<file path="src/rtl/of_stage_pipe.sv">
// of_stage_pipe: operand-fetch stage with OF/EX latch, handshake, flush, stall counter; optional WB forwarding via OF_WB_FWD_EN
module of_stage_pipe #(
  parameter int PC_W        = 10,
  parameter int DATA_W      = 32,
  parameter int RADDR_W     = 4,
  parameter int RA_IDX      = 15,
  parameter int STALL_CNT_W = 16
) (
  input  logic                   clk,
  input  logic                   reset,
  input  logic                   in_valid,
  output logic                   in_ready,
  input  logic [PC_W-1:0]        in_pc,
  input  logic [DATA_W-1:0]      in_ir,
  input  logic                   is_store,
  input  logic                   is_return,
  input  logic                   is_immediate,
  input  logic                   flush,
`ifdef OF_WB_FWD_EN
  input  logic                   wb_we,
  input  logic [RADDR_W-1:0]     wb_addr,
  input  logic [DATA_W-1:0]      wb_data,
`endif
  output logic [RADDR_W-1:0]     rf_addr1,
  output logic [RADDR_W-1:0]     rf_addr2,
  input  logic [DATA_W-1:0]      rf_data1,
  input  logic [DATA_W-1:0]      rf_data2,
  output logic                   out_valid,
  input  logic                   out_ready,
  output logic [PC_W-1:0]        out_pc,
  output logic [DATA_W-1:0]      out_ir,
  output logic [DATA_W-1:0]      out_branch_target,
  output logic [DATA_W-1:0]      out_op_a,
  output logic [DATA_W-1:0]      out_op_b,
  output logic [DATA_W-1:0]      out_op_2,
  output logic [STALL_CNT_W-1:0] stall_cnt
);
  logic [15:0]            imm;
  logic [1:0]             mod;
  logic [26:0]            off;
  logic [DATA_W-1:0]      d1, d2, imm_d, tgt_d, op2_d;
  logic                   valid_q, valid_d, cap;
  logic [STALL_CNT_W-1:0] cnt_q, cnt_d;
  logic [PC_W-1:0]        pc_q;
  logic [DATA_W-1:0]      ir_q, tgt_q, a_q, b_q, op2_q;
  assign imm      = in_ir[15:0];
  assign mod      = in_ir[17:16];
  assign off      = in_ir[26:0];
  assign rf_addr1 = is_return ? RADDR_W'(RA_IDX) : in_ir[21:18];
  assign rf_addr2 = is_store ? in_ir[25:22] : in_ir[17:14];
`ifdef OF_WB_FWD_EN
  assign d1 = (wb_we && wb_addr == rf_addr1) ? wb_data : rf_data1;
  assign d2 = (wb_we && wb_addr == rf_addr2) ? wb_data : rf_data2;
`else
  assign d1 = rf_data1;
  assign d2 = rf_data2;
`endif
  always_comb begin
    imm_d   = mod == 2'b01 ? {{(DATA_W-16){1'b0}}, imm} :
              mod == 2'b10 ? {imm, {(DATA_W-16){1'b0}}} : {{(DATA_W-16){imm[15]}}, imm};
    tgt_d   = {{(DATA_W-PC_W){1'b0}}, in_pc} + {{(DATA_W-29){off[26]}}, off, 2'b00};
    op2_d   = is_immediate ? imm_d : d2;
    in_ready = !valid_q || out_ready;
    cap     = in_valid && in_ready && !flush;
    valid_d = flush ? 1'b0 : in_ready ? cap : valid_q;
    // stall counting is suppressed in a flush cycle
    cnt_d   = (valid_q && !out_ready && !flush && !(&cnt_q)) ? cnt_q + 1'b1 : cnt_q;
  end
  always_ff @(posedge clk or posedge reset) begin
    if (reset) begin
      valid_q <= 1'b0;
      cnt_q   <= '0;
      pc_q    <= '0;
      ir_q    <= '0;
      tgt_q   <= '0;
      a_q     <= '0;
      b_q     <= '0;
      op2_q   <= '0;
    end else begin
      valid_q <= valid_d;
      cnt_q   <= cnt_d;
      if (cap) begin
        pc_q  <= in_pc;
        ir_q  <= in_ir;
        tgt_q <= tgt_d;
        a_q   <= d1;
        b_q   <= d2;
        op2_q <= op2_d;
      end
    end
  end
  assign out_valid         = valid_q;
  assign stall_cnt         = cnt_q;
  assign out_pc            = pc_q;
  assign out_ir            = ir_q;
  assign out_branch_target = tgt_q;
  assign out_op_a          = a_q;
  assign out_op_b          = b_q;
  assign out_op_2          = op2_q;
endmodule

</file>
<file path="config.mk">
export PLATFORM = ihp-sg13g2
export DESIGN_NAME = of_stage_pipe
export DESIGN_NICKNAME = d
export VERILOG_FILES = /design/src/rtl/of_stage_pipe.sv
export SDC_FILE = /design/constraint.sdc
export NUM_CORES = 1
export LEC_CHECK = 0
export ABC_AREA = 0
export BUFFER_PORTS_ARGS = -buffer_cell sg13g2_buf_2
export CAP_MARGIN = 20
export CORE_MARGIN = 22
export CORE_UTILIZATION = 53
export CTS_BUF_LIST = sg13g2_buf_4
export DETAILED_ROUTE_END_ITERATION = 10
export PLACE_DENSITY = 0.84
export SLEW_MARGIN = 20
export SYNTH_ARGS = -nofsm -noshare
export SYNTH_HDL_FRONTEND = slang
export SYNTH_SLANG_ARGS = --single-unit
</file>
<file path="constraint.sdc">
create_clock -name clk -period 3.65 [get_ports clk]
set_input_delay 0 -clock clk [delete_from_list [all_inputs] [get_ports clk]]
set_output_delay 0 -clock clk [all_outputs]
set_load 0.01 [all_outputs]
</file>
After elaboration in Yosys (flattened, before gate mapping)
Index checks and enable logic that the tools add are counted.

Input port bits: 114. Bits in registers: 187.

Eq/ne operators: 2. Add/subtract/negate cells: 2. Reductions and logical operators: 12. Mux-type cells: 7.

Operators with widths (count): 2-to-1 mux 32 bit (2); 2-to-1 mux 31 bit (1); adder 11 x 29 -> 30 bit (1); adder 16 x 1 -> 16 bit (second input constant) (1); AND reduction 16 bit (1); 2-to-1 mux 4 bit (2); logical AND 1 bit (5); zero test 1 bit (4); == test 2 x 1 -> 1 bit (second input constant) (1); == test 2 bit (second input constant) (1); 2-to-1 mux 1 bit (2); nonzero test 2 bit (1); logical OR 1 bit (1).

Depth between registers and ports, before layout
Gate-level depths: netlist (run 1).

Word-level depth: 6. Gate-level depth with buffers: 9. Depth with buffers taken out: 6.

Worst setup path before layout (run 1)
Ideal clock, no wire load.

Path kind: register to register. Start point: reg cnt_q[0], in the netlist stall_cnt[0]. End point: reg cnt_q[9], in the netlist stall_cnt[9]. Required time: 3.522 ns. Data arrival time: 1.093 ns. Setup time: 0.128 ns. Stages on the path, launching flop included: 9. Period minus slack after synthesis: 1.221 ns. Slack: 2.429 ns. Path through: dfrbpq_1 -> buf_2 -> nand4_1 -> nor4_2 -> a21oi_2 -> and4_1 -> buf_2 -> nand4_1 -> xnor2_1.

Longest elaborated chain between the ends: 3.

RTL lines: from (decl) (line 43) `logic [STALL_CNT_W-1:0] cnt_q, cnt_d;`; from (signal assigned) (line 81) `cnt_q <= cnt_d;`; branches (longest 3 deep; another with adder 16 x 1 -> 16 bit).

Several ways; the timed one is not identified. A chain may end at the register's enable or synchronous reset.

Worst setup path after layout (run 1)
Start point: reg valid_q, in the netlist out_valid. End point: reg a_q[17], in the netlist out_op_a[17].

Longest elaborated chain between the ends: 4.

RTL lines: from (decl) (line 42) `logic valid_q, valid_d, cap;`; from (signal assigned) (line 80) `valid_q <= valid_d;`; zero test 1 bit (line 63) `in_ready = !valid_q || out_ready;`; logical OR 1 bit (line 63); logical AND 1 bit (2 in series) (line 64) `cap = in_valid && in_ready && !flush;`; to (signal assigned) (line 76) `a_q <= '0;`; to (signal assigned) (line 86) `a_q <= d1;`; to (decl) (line 45) `logic [DATA_W-1:0] ir_q, tgt_q, a_q, b_q, op2_q;`.

No other way between the ends.

==> impl_metrics.yaml, run 1 <==
yosys:
  mappedNetlistNets: 919
  synth_seq_cells: 183
  synth.most_common_cell: "dfrbpq_1"
  synth_top_area_share_pct: 56.82
  synthCells: 805
  synth_top_area_cell: "dfrbpq_1"
  avgSynthCellArea_um2: 19.60
  synth_ff_type: "dfrbpq_1"
  ys_seq_area_share_pct: 56.82
  synth_area_mm2: 0.01578
  ys.warnings.count: 1
  synthTopCellsByArea: "dfrbpq_1, mux2_1, o21ai_1"
  synthTopCellsByCount: "dfrbpq_1, mux2_1, o21ai_1"
  synthDistinctLibCells: 35
final_layout:
  final_util_pct: 71.65
  fin_area_mm2: 0.02100
  syn2layout_area_growth_pct: 33.11
  nets: 1403
  diodes: 0
  drive_gt1_share_pct: 28.86
  finalNonFillerCells: 1296
grt:
  grt_max_degree: 17
  antenna_found_initial: 0
  grt_use_total_pct: 12.52
  grt_pass1_vias: 8179
  grt_pass1_wl_mm: 65.82
  overflow: 0
clock_network:
  cts_sinks: 183
  postCtsSetupBuffers: 0
  ctsResizeCount: 0
  insertion_delay_ps: 410
  cts_root_buffer: "buf_4"
  cts_tree: "built"
  clock_path_buffers: 3
  clk_pin_slew_ps: 50
  cts.htree.levels: 5
  numCtsBuffers: 49
worst_hold_path:
  hold_class: "in -> async"
timing:
  fin_crit_sh_pct: 49.30
  hold_viol_final: 0
  slew_headroom_pct: 80.62
  slew_viol_final: 0
  drv_fanout: 1
  setup_viol: 0
  period_needed_ps: 1799
  grt_setup_unrepaired: "no"
  whs_ps: 60.61
  clock.fmax_mhz: 555.7
  setup_slack_ps: 1851
  finalClockSkew_ps: 20.12
  tightest_slew_ps: 485.9
  tns_ps: 0
pwr:
  p_comb_share_pct: 17.2
  pwr_density_cell_mw_per_mm2: 243.0
  finalPower_mw: 5.103
  clkPwrFrac_pct: 19.7
  p_sw_mw: 1.084
  p_int_mw: 4.018
  p_leak_nw: 708.6
  ir_worst_vdd_v: 0.005827
  p_seq_share_pct: 63.1
  swShare_pct: 21.24
critical_path:
  rr_startpoint: "out_valid"
  required_ps: 3930
  cp_top_family: "buffers and inverters"
  ff2ff_path_depth: 7
  crit_arrival_ps: 2080
  start_kind: "flip-flop"
  cp_slowest_cell: "buf_1"
  critPathCaptureType: "flip-flop"
  crit_chain: "nand2b_2, and2_1, buf_2, buf_1, buf_1, buf_1, mux2_1"
  worst-path-max-fanout: 8
  cp_common_cell: "buf_1"
  r2r_setup_slack_ps: 1850
  slowest_delay_ps: 260
  r2r-end: "out_op_a[17]"
  cp.buffers_inverters: 4
  criticalPathCategory: "reg -> reg"
  crit_start: "out_valid"
die:
  die_h_um: 216.5
  ios: 310
  die_area_mm2: 0.04689
  n_tap_cell: 0
  rows: 45
  dieWidth_um: 216.5
  start_util_pct: 53.83
  core_area_mm2: 0.02931
run_status:
  outcome: "finished, violations left"
  violations: "max-fanout violations"
place:
  port_buffers: 309
  place_area_mm2: 0.01845
  post-place-ws_ps: 1972
  place_hpwl_mm: 30.72
  dp_cells: 1128
  gp_congestion: 0.6269
routing:
  ant_nets: 0
  dr.pass1.iters: 5
  wl_per_cell_um: 34.72
  vias: 8077
  vias_per_cell: 6.232
  drt_iter0_drc: 551
  drc: 0
  wl_mm: 45.00
flow_run:
  maxCapViolCount: 0
==> power groups by stage <==
stage / registers [mW] / clock network (mW) / logic (mW)
6_report: 3.22 / 1.01 / 0.877
5_1_grt: 3.24 / 1.10 / 0.945
4_1_cts: 3.21 / 0.988 / 0.859
3_5_place_dp: 3.23 / 0 / 0.781
3_3_place_gp: 3.22 / 0 / 0.765
2_1_floorplan: 3.30 / 0 / 0.324
==> how the worst max path moves through the flow <==
stage                                  to  slack [ps]  cells past startpoint
finish                       out_op_a[17]        1850                      7
global route                   out_ir[19]        1740                      8
CTS                          out_op_a[14]        1940                      7
detailed placement            out_op_a[2]        1970                      7
global placement    out_branch_target[30]        2030                      9
floorplan           out_branch_target[10]         340                      1
==> cell families after synthesis <==
kind of cell	after synthesis	synth area share, %
xor+xnor	43	3.956
simple gates	221	12.83
buf+inv	106	6.072
mux	85	9.786
compound gates	167	10.53
flops	183	56.82
==> state kept, by name, summed over array words and instances, names as in the netlist <==
signal and flops:
stall_cnt 16, out_pc 10, out_branch_target 28, out_op_2 32, out_valid 1, out_op_b 32
out_op_a 32, out_ir 32
==> layer usage <==
| layer | vias to the layer above | wire length (um) | global-route usage [%] |
|---|---|---|---|
| Metal1 | 3880 | - | - |
| Metal2 | 3868 | 22910 | 31.90 |
| Metal3 | 327 | 19740 | 19.22 |
| Metal4 | 2 | 2301 | 0.4408 |
| Metal5 | - | 41 | 0 |
==> placed cells by master, fill, tap and decap left out, types with 4 or more instances in the layout <==
cell           count
inv_1             37
a22oi_1            6
nor4_2             6
o21ai_1           70
and4_1             4
dfrbpq_1         183
a21o_1            24
buf_2            310
xnor2_1           36
or2_1              8
nand4_1           10
and2_1            14
and3_1             4
dlygate4sd3_1    110
buf_4             49
a221oi_1           7
mux2_1            84
buf_1             91
nand2_1           68
nand2b_1          20
nor3_1            31
nand3_1           28
nor2_1            14
xor2_1             7
a21oi_1           58
nor2b_1            5
==> area by class of cell <==
type	instances	area (um^2)
Inverter	28	152.4
Fill cell	1194	8310
Sequential cell	183	8965
Clock buffer	49	711.2
Multi-Input combinational cell	516	5855
Clock inverter	9	48.99
Timing Repair Buffer	511	5269
==> worst reg2reg max path: stages, from the launching register on <==
cell	delay, ps
dfrbpq_1	210
nand2b_2	80
and2_1	230
buf_2	210
buf_1	250
buf_1	240
buf_1	260
mux2_1	220
==> timing repair <==
action / 4_1_cts / 5_1_grt
endpoints found under the setup margin: 0 / 0
hold buffers: 109 / 1
hold endpoints to repair: 166 / 1
(Power assumes the default switching activity.)
==> inputs of run 2 (changes only) <==
Settings changed: ABC_AREA 0 to 1, CORE_UTILIZATION 53 to 52.
Clock period 3.65 ns to 1.8 ns, I/O delays scaled along.
==> run 2 against run 1 <==
First-iteration DRC count decreased by 22%. Global-route usage decreased by 0.20 points. Combinational power is 100% higher. The run still ends with max-fanout violations unresolved. Die area down 4.8%. Flip-flop and latch count did not move. Sequential power is 100% higher. Cell count increased by 0.93%. Core utilization is 2.3 points higher. Via count fell by 5.0%. Synthesized cell count is 6.2% lower.
==> impl_metrics.yaml, run 2 <==
run_status:
  outcome: "finished, violations left"
  violations: "max-fanout violations"
grt:
  grt_max_degree: 17
  metal4_usage_pct: 1.275
  grt_use_total_pct: 12.32
  grt_pass1_vias: 7815
  grt_use_metal2_pct: 30.87
  grt_pass1_wl_mm: 61.18
  overflow: 0
  antenna_found_initial: 0
  use_metal3_pct: 18.67
  top_usage_layer: "Metal2"
worst_hold_path:
  whs_endpoint: "out_branch_target[3]"
  min_path_cells: 5
  hold_start: "in_pc[3]"
  hold_class: "in -> reg"
yosys:
  synth_ff_type: "dfrbpq_1"
  avgSynthCellArea_um2: 19.28
  ys.warnings.count: 1
  mappedNetlistNets: 869
  synthTopCellsByCount: "dfrbpq_1, nand2_1, o21ai_1"
  synthDistinctLibCells: 27
  synth.most_common_cell: "dfrbpq_1"
  synthCells: 755
  synth_top_area_share_pct: 61.60
  ys_seq_area_share_pct: 61.60
  synthTopCellsByArea: "dfrbpq_1, mux2_1, o21ai_1"
  synth_area_mm2: 0.01456
  synth_top_area_cell: "dfrbpq_1"
  synth_seq_cells: 183
critical_path:
  r2r-end: "stall_cnt[2]"
  crit_arrival_ps: 2000
  worst-path-max-fanout: 5
  cp_slowest_cell: "dlygate4sd3_1"
  required_ps: 2070
  start_kind: "input pin"
  r2r_setup_slack_ps: 120
  rr_startpoint: "stall_cnt[2]"
  criticalPathCategory: "in -> reg"
  ff2ff_path_depth: 15
  crit_chain: "dlygate4sd3_1, buf_2, xor2_1, nand3_1, nand2_2, nand2_2, nand2_2, nand4_1, buf_2, nor3_2, nand4_1, nor3_2, buf_2, and3_2, nor2_1, a21oi_1"
  slowest_delay_ps: 370
  critPathCaptureType: "flip-flop"
routing:
  drt_iter0_drc: 430
  dr.pass1.iters: 4
  wl_per_cell_um: 32.22
  vias_per_cell: 5.869
  wl_metal3_mm: 18.06
  wl_mm: 42.15
  wl_metal2_mm: 21.98
  drc: 0
  wl_metal4_mm: 2.097
  vias: 7677
  ant_nets: 0
die:
  ios: 310
  core_area_mm2: 0.02778
  die_area_mm2: 0.04465
  start_util_pct: 52.39
  rows: 44
  die_h_um: 211.3
  n_tap_cell: 0
  dieWidth_um: 211.3
pwr:
  ir_worst_vdd_v: 0.01766
  p_seq_share_pct: 63.2
  p_leak_nw: 635.8
  pwr_density_cell_mw_per_mm2: 498.9
  p_int_mw: 8.117
  p_sw_mw: 2.131
  clkPwrFrac_pct: 19.6
  swShare_pct: 20.80
  p_comb_share_pct: 17.2
timing:
  finalClockSkew_ps: 10.55
  fin_crit_sh_pct: 96.47
  setup_slack_ps: 63.49
  slew_viol_final: 0
  period_needed_ps: 1737
  drv_fanout: 1
  setup_viol: 0
  clock.fmax_mhz: 575.9
  slew_headroom_pct: 87.31
  hold_viol_final: 0
  tightest_slew_ps: 318.2
place:
  place_area_mm2: 0.01782
  gp_congestion: 0.6076
  post-place-ws_ps: -113.0
  port_buffers: 309
  place_hpwl_mm: 30.78
clock_network:
  insertion_delay_ps: 400
  clock_path_buffers: 3
  cts_sinks: 183
  clk_pin_slew_ps: 50
  cts.htree.levels: 5
  cts_root_buffer: "buf_4"
  numCtsBuffers: 49
  cts_tree: "built"
final_layout:
  final_common_cell: "buf_2"
  fillers: 1111
  nets: 1415
  diodes: 0
  mostFrequentLayoutCells: "buf_2, dfrbpq_1, dlygate4sd3_1"
  drive_gt1_share_pct: 30.73
  syn2layout_area_growth_pct: 41.15
  fin_area_mm2: 0.02054
flow_run:
  maxCapViolCount: 0
[run 2: changes by cell type in the layout (fill, tap and decap cells not counted), sizes merged, moves of 17 or more]
cell,delta
a21oi,-22
a21o,-22
xnor2,-17
nor2,+18
o21ai,+31
nand2,+50
nand2b,-17
buf,+23
inv,+38
[run 2: critical path, delay by kind of cell]
family	cells	cell delay (ps)
simple gates	10	1080
compound gates	1	60
buf+inv	4	730
xor+xnor	1	150
[run 2: kinds of logic (layout without fill, tap and decap cells)]
family | after synthesis | after routing | share of synthesized area (%)
XOR/XNOR | 25 | 25 | 2.493
multiplexers | 74 | 74 | 9.225
AND/OR/NAND/NOR | 203 | 203 | 11.31
AO/OA/AOI/OAI | 161 | 161 | 10.38
buffers and inverters | 109 | 662 | 4.999
flip-flops | 183 | 183 | 61.60
[run 2: layout make-up]
type                            instances  area, um^2  area share, %
Sequential cell                       183        8965          43.64
Timing Repair Buffer                  538        5528          26.91
Multi-Input combinational cell        463        4921          23.95
Clock buffer                           49       711.2          3.462
Inverter                               66       370.1          1.802
Clock inverter                          9       48.99         0.2385
[run 2: routing by layer]
metal	vias up	part of all wire, %
Metal2	3632	52
Metal3	263	43
Metal1	3782	-
Metal5	-	0
Metal4	0	5.0
[run 2: worst max path at each step]
| stage | startpoint | endpoint | slack [ps] | cells after the start |
|---|---|---|---|---|
| 3_5_place_dp | in_ir[0] | out_branch_target[22] | -110 | 20 |
| 4_1_cts | stall_cnt[3] | stall_cnt[5] | 50 | 17 |
| 2_1_floorplan | in_ir[0] | out_branch_target[28] | -20 | 20 |
| 5_1_grt | stall_cnt[2] | stall_cnt[2] | -10 | 15 |
| 3_3_place_gp | in_ir[0] | out_branch_target[22] | 0.6 | 20 |
| 6_report | in_ir[5] | out_branch_target[26] | 60 | 16 |
[run 2: metrics by stage]
stage	instances	TNS, ps	total power [mW]	util [%]	hold WS [ps]
after detailed placement	1130	-517.0	8.083	64.15	127.6
final	1308	0	10.25	73.95	36.22
after global placement	1130	0	8.029	64.15	125.5
after floorplan	755	-23.57	7.193	-	52.72
after global routing	1308	-27.01	10.61	73.95	22.20
after CTS	1302	0	10.19	73.59	20.72
[run 2: power groups by stage]
stage,Sequential [mW],Clock [mW],Combinational [mW]
floorplan,6.63,0,0.565
global placement,6.49,0,1.54
detailed placement,6.52,0,1.57
CTS,6.46,2.00,1.73
global route,6.52,2.19,1.91
finish,6.48,2.01,1.76
[run 2: what timing repair did]
action / in CTS / in global routing
hold endpoints to repair: 167 / 0
endpoints found under the setup margin: 0 / 17
gates resized for setup: 0 / 15
hold buffers: 114 / 0
setup buffers: 0 / 7
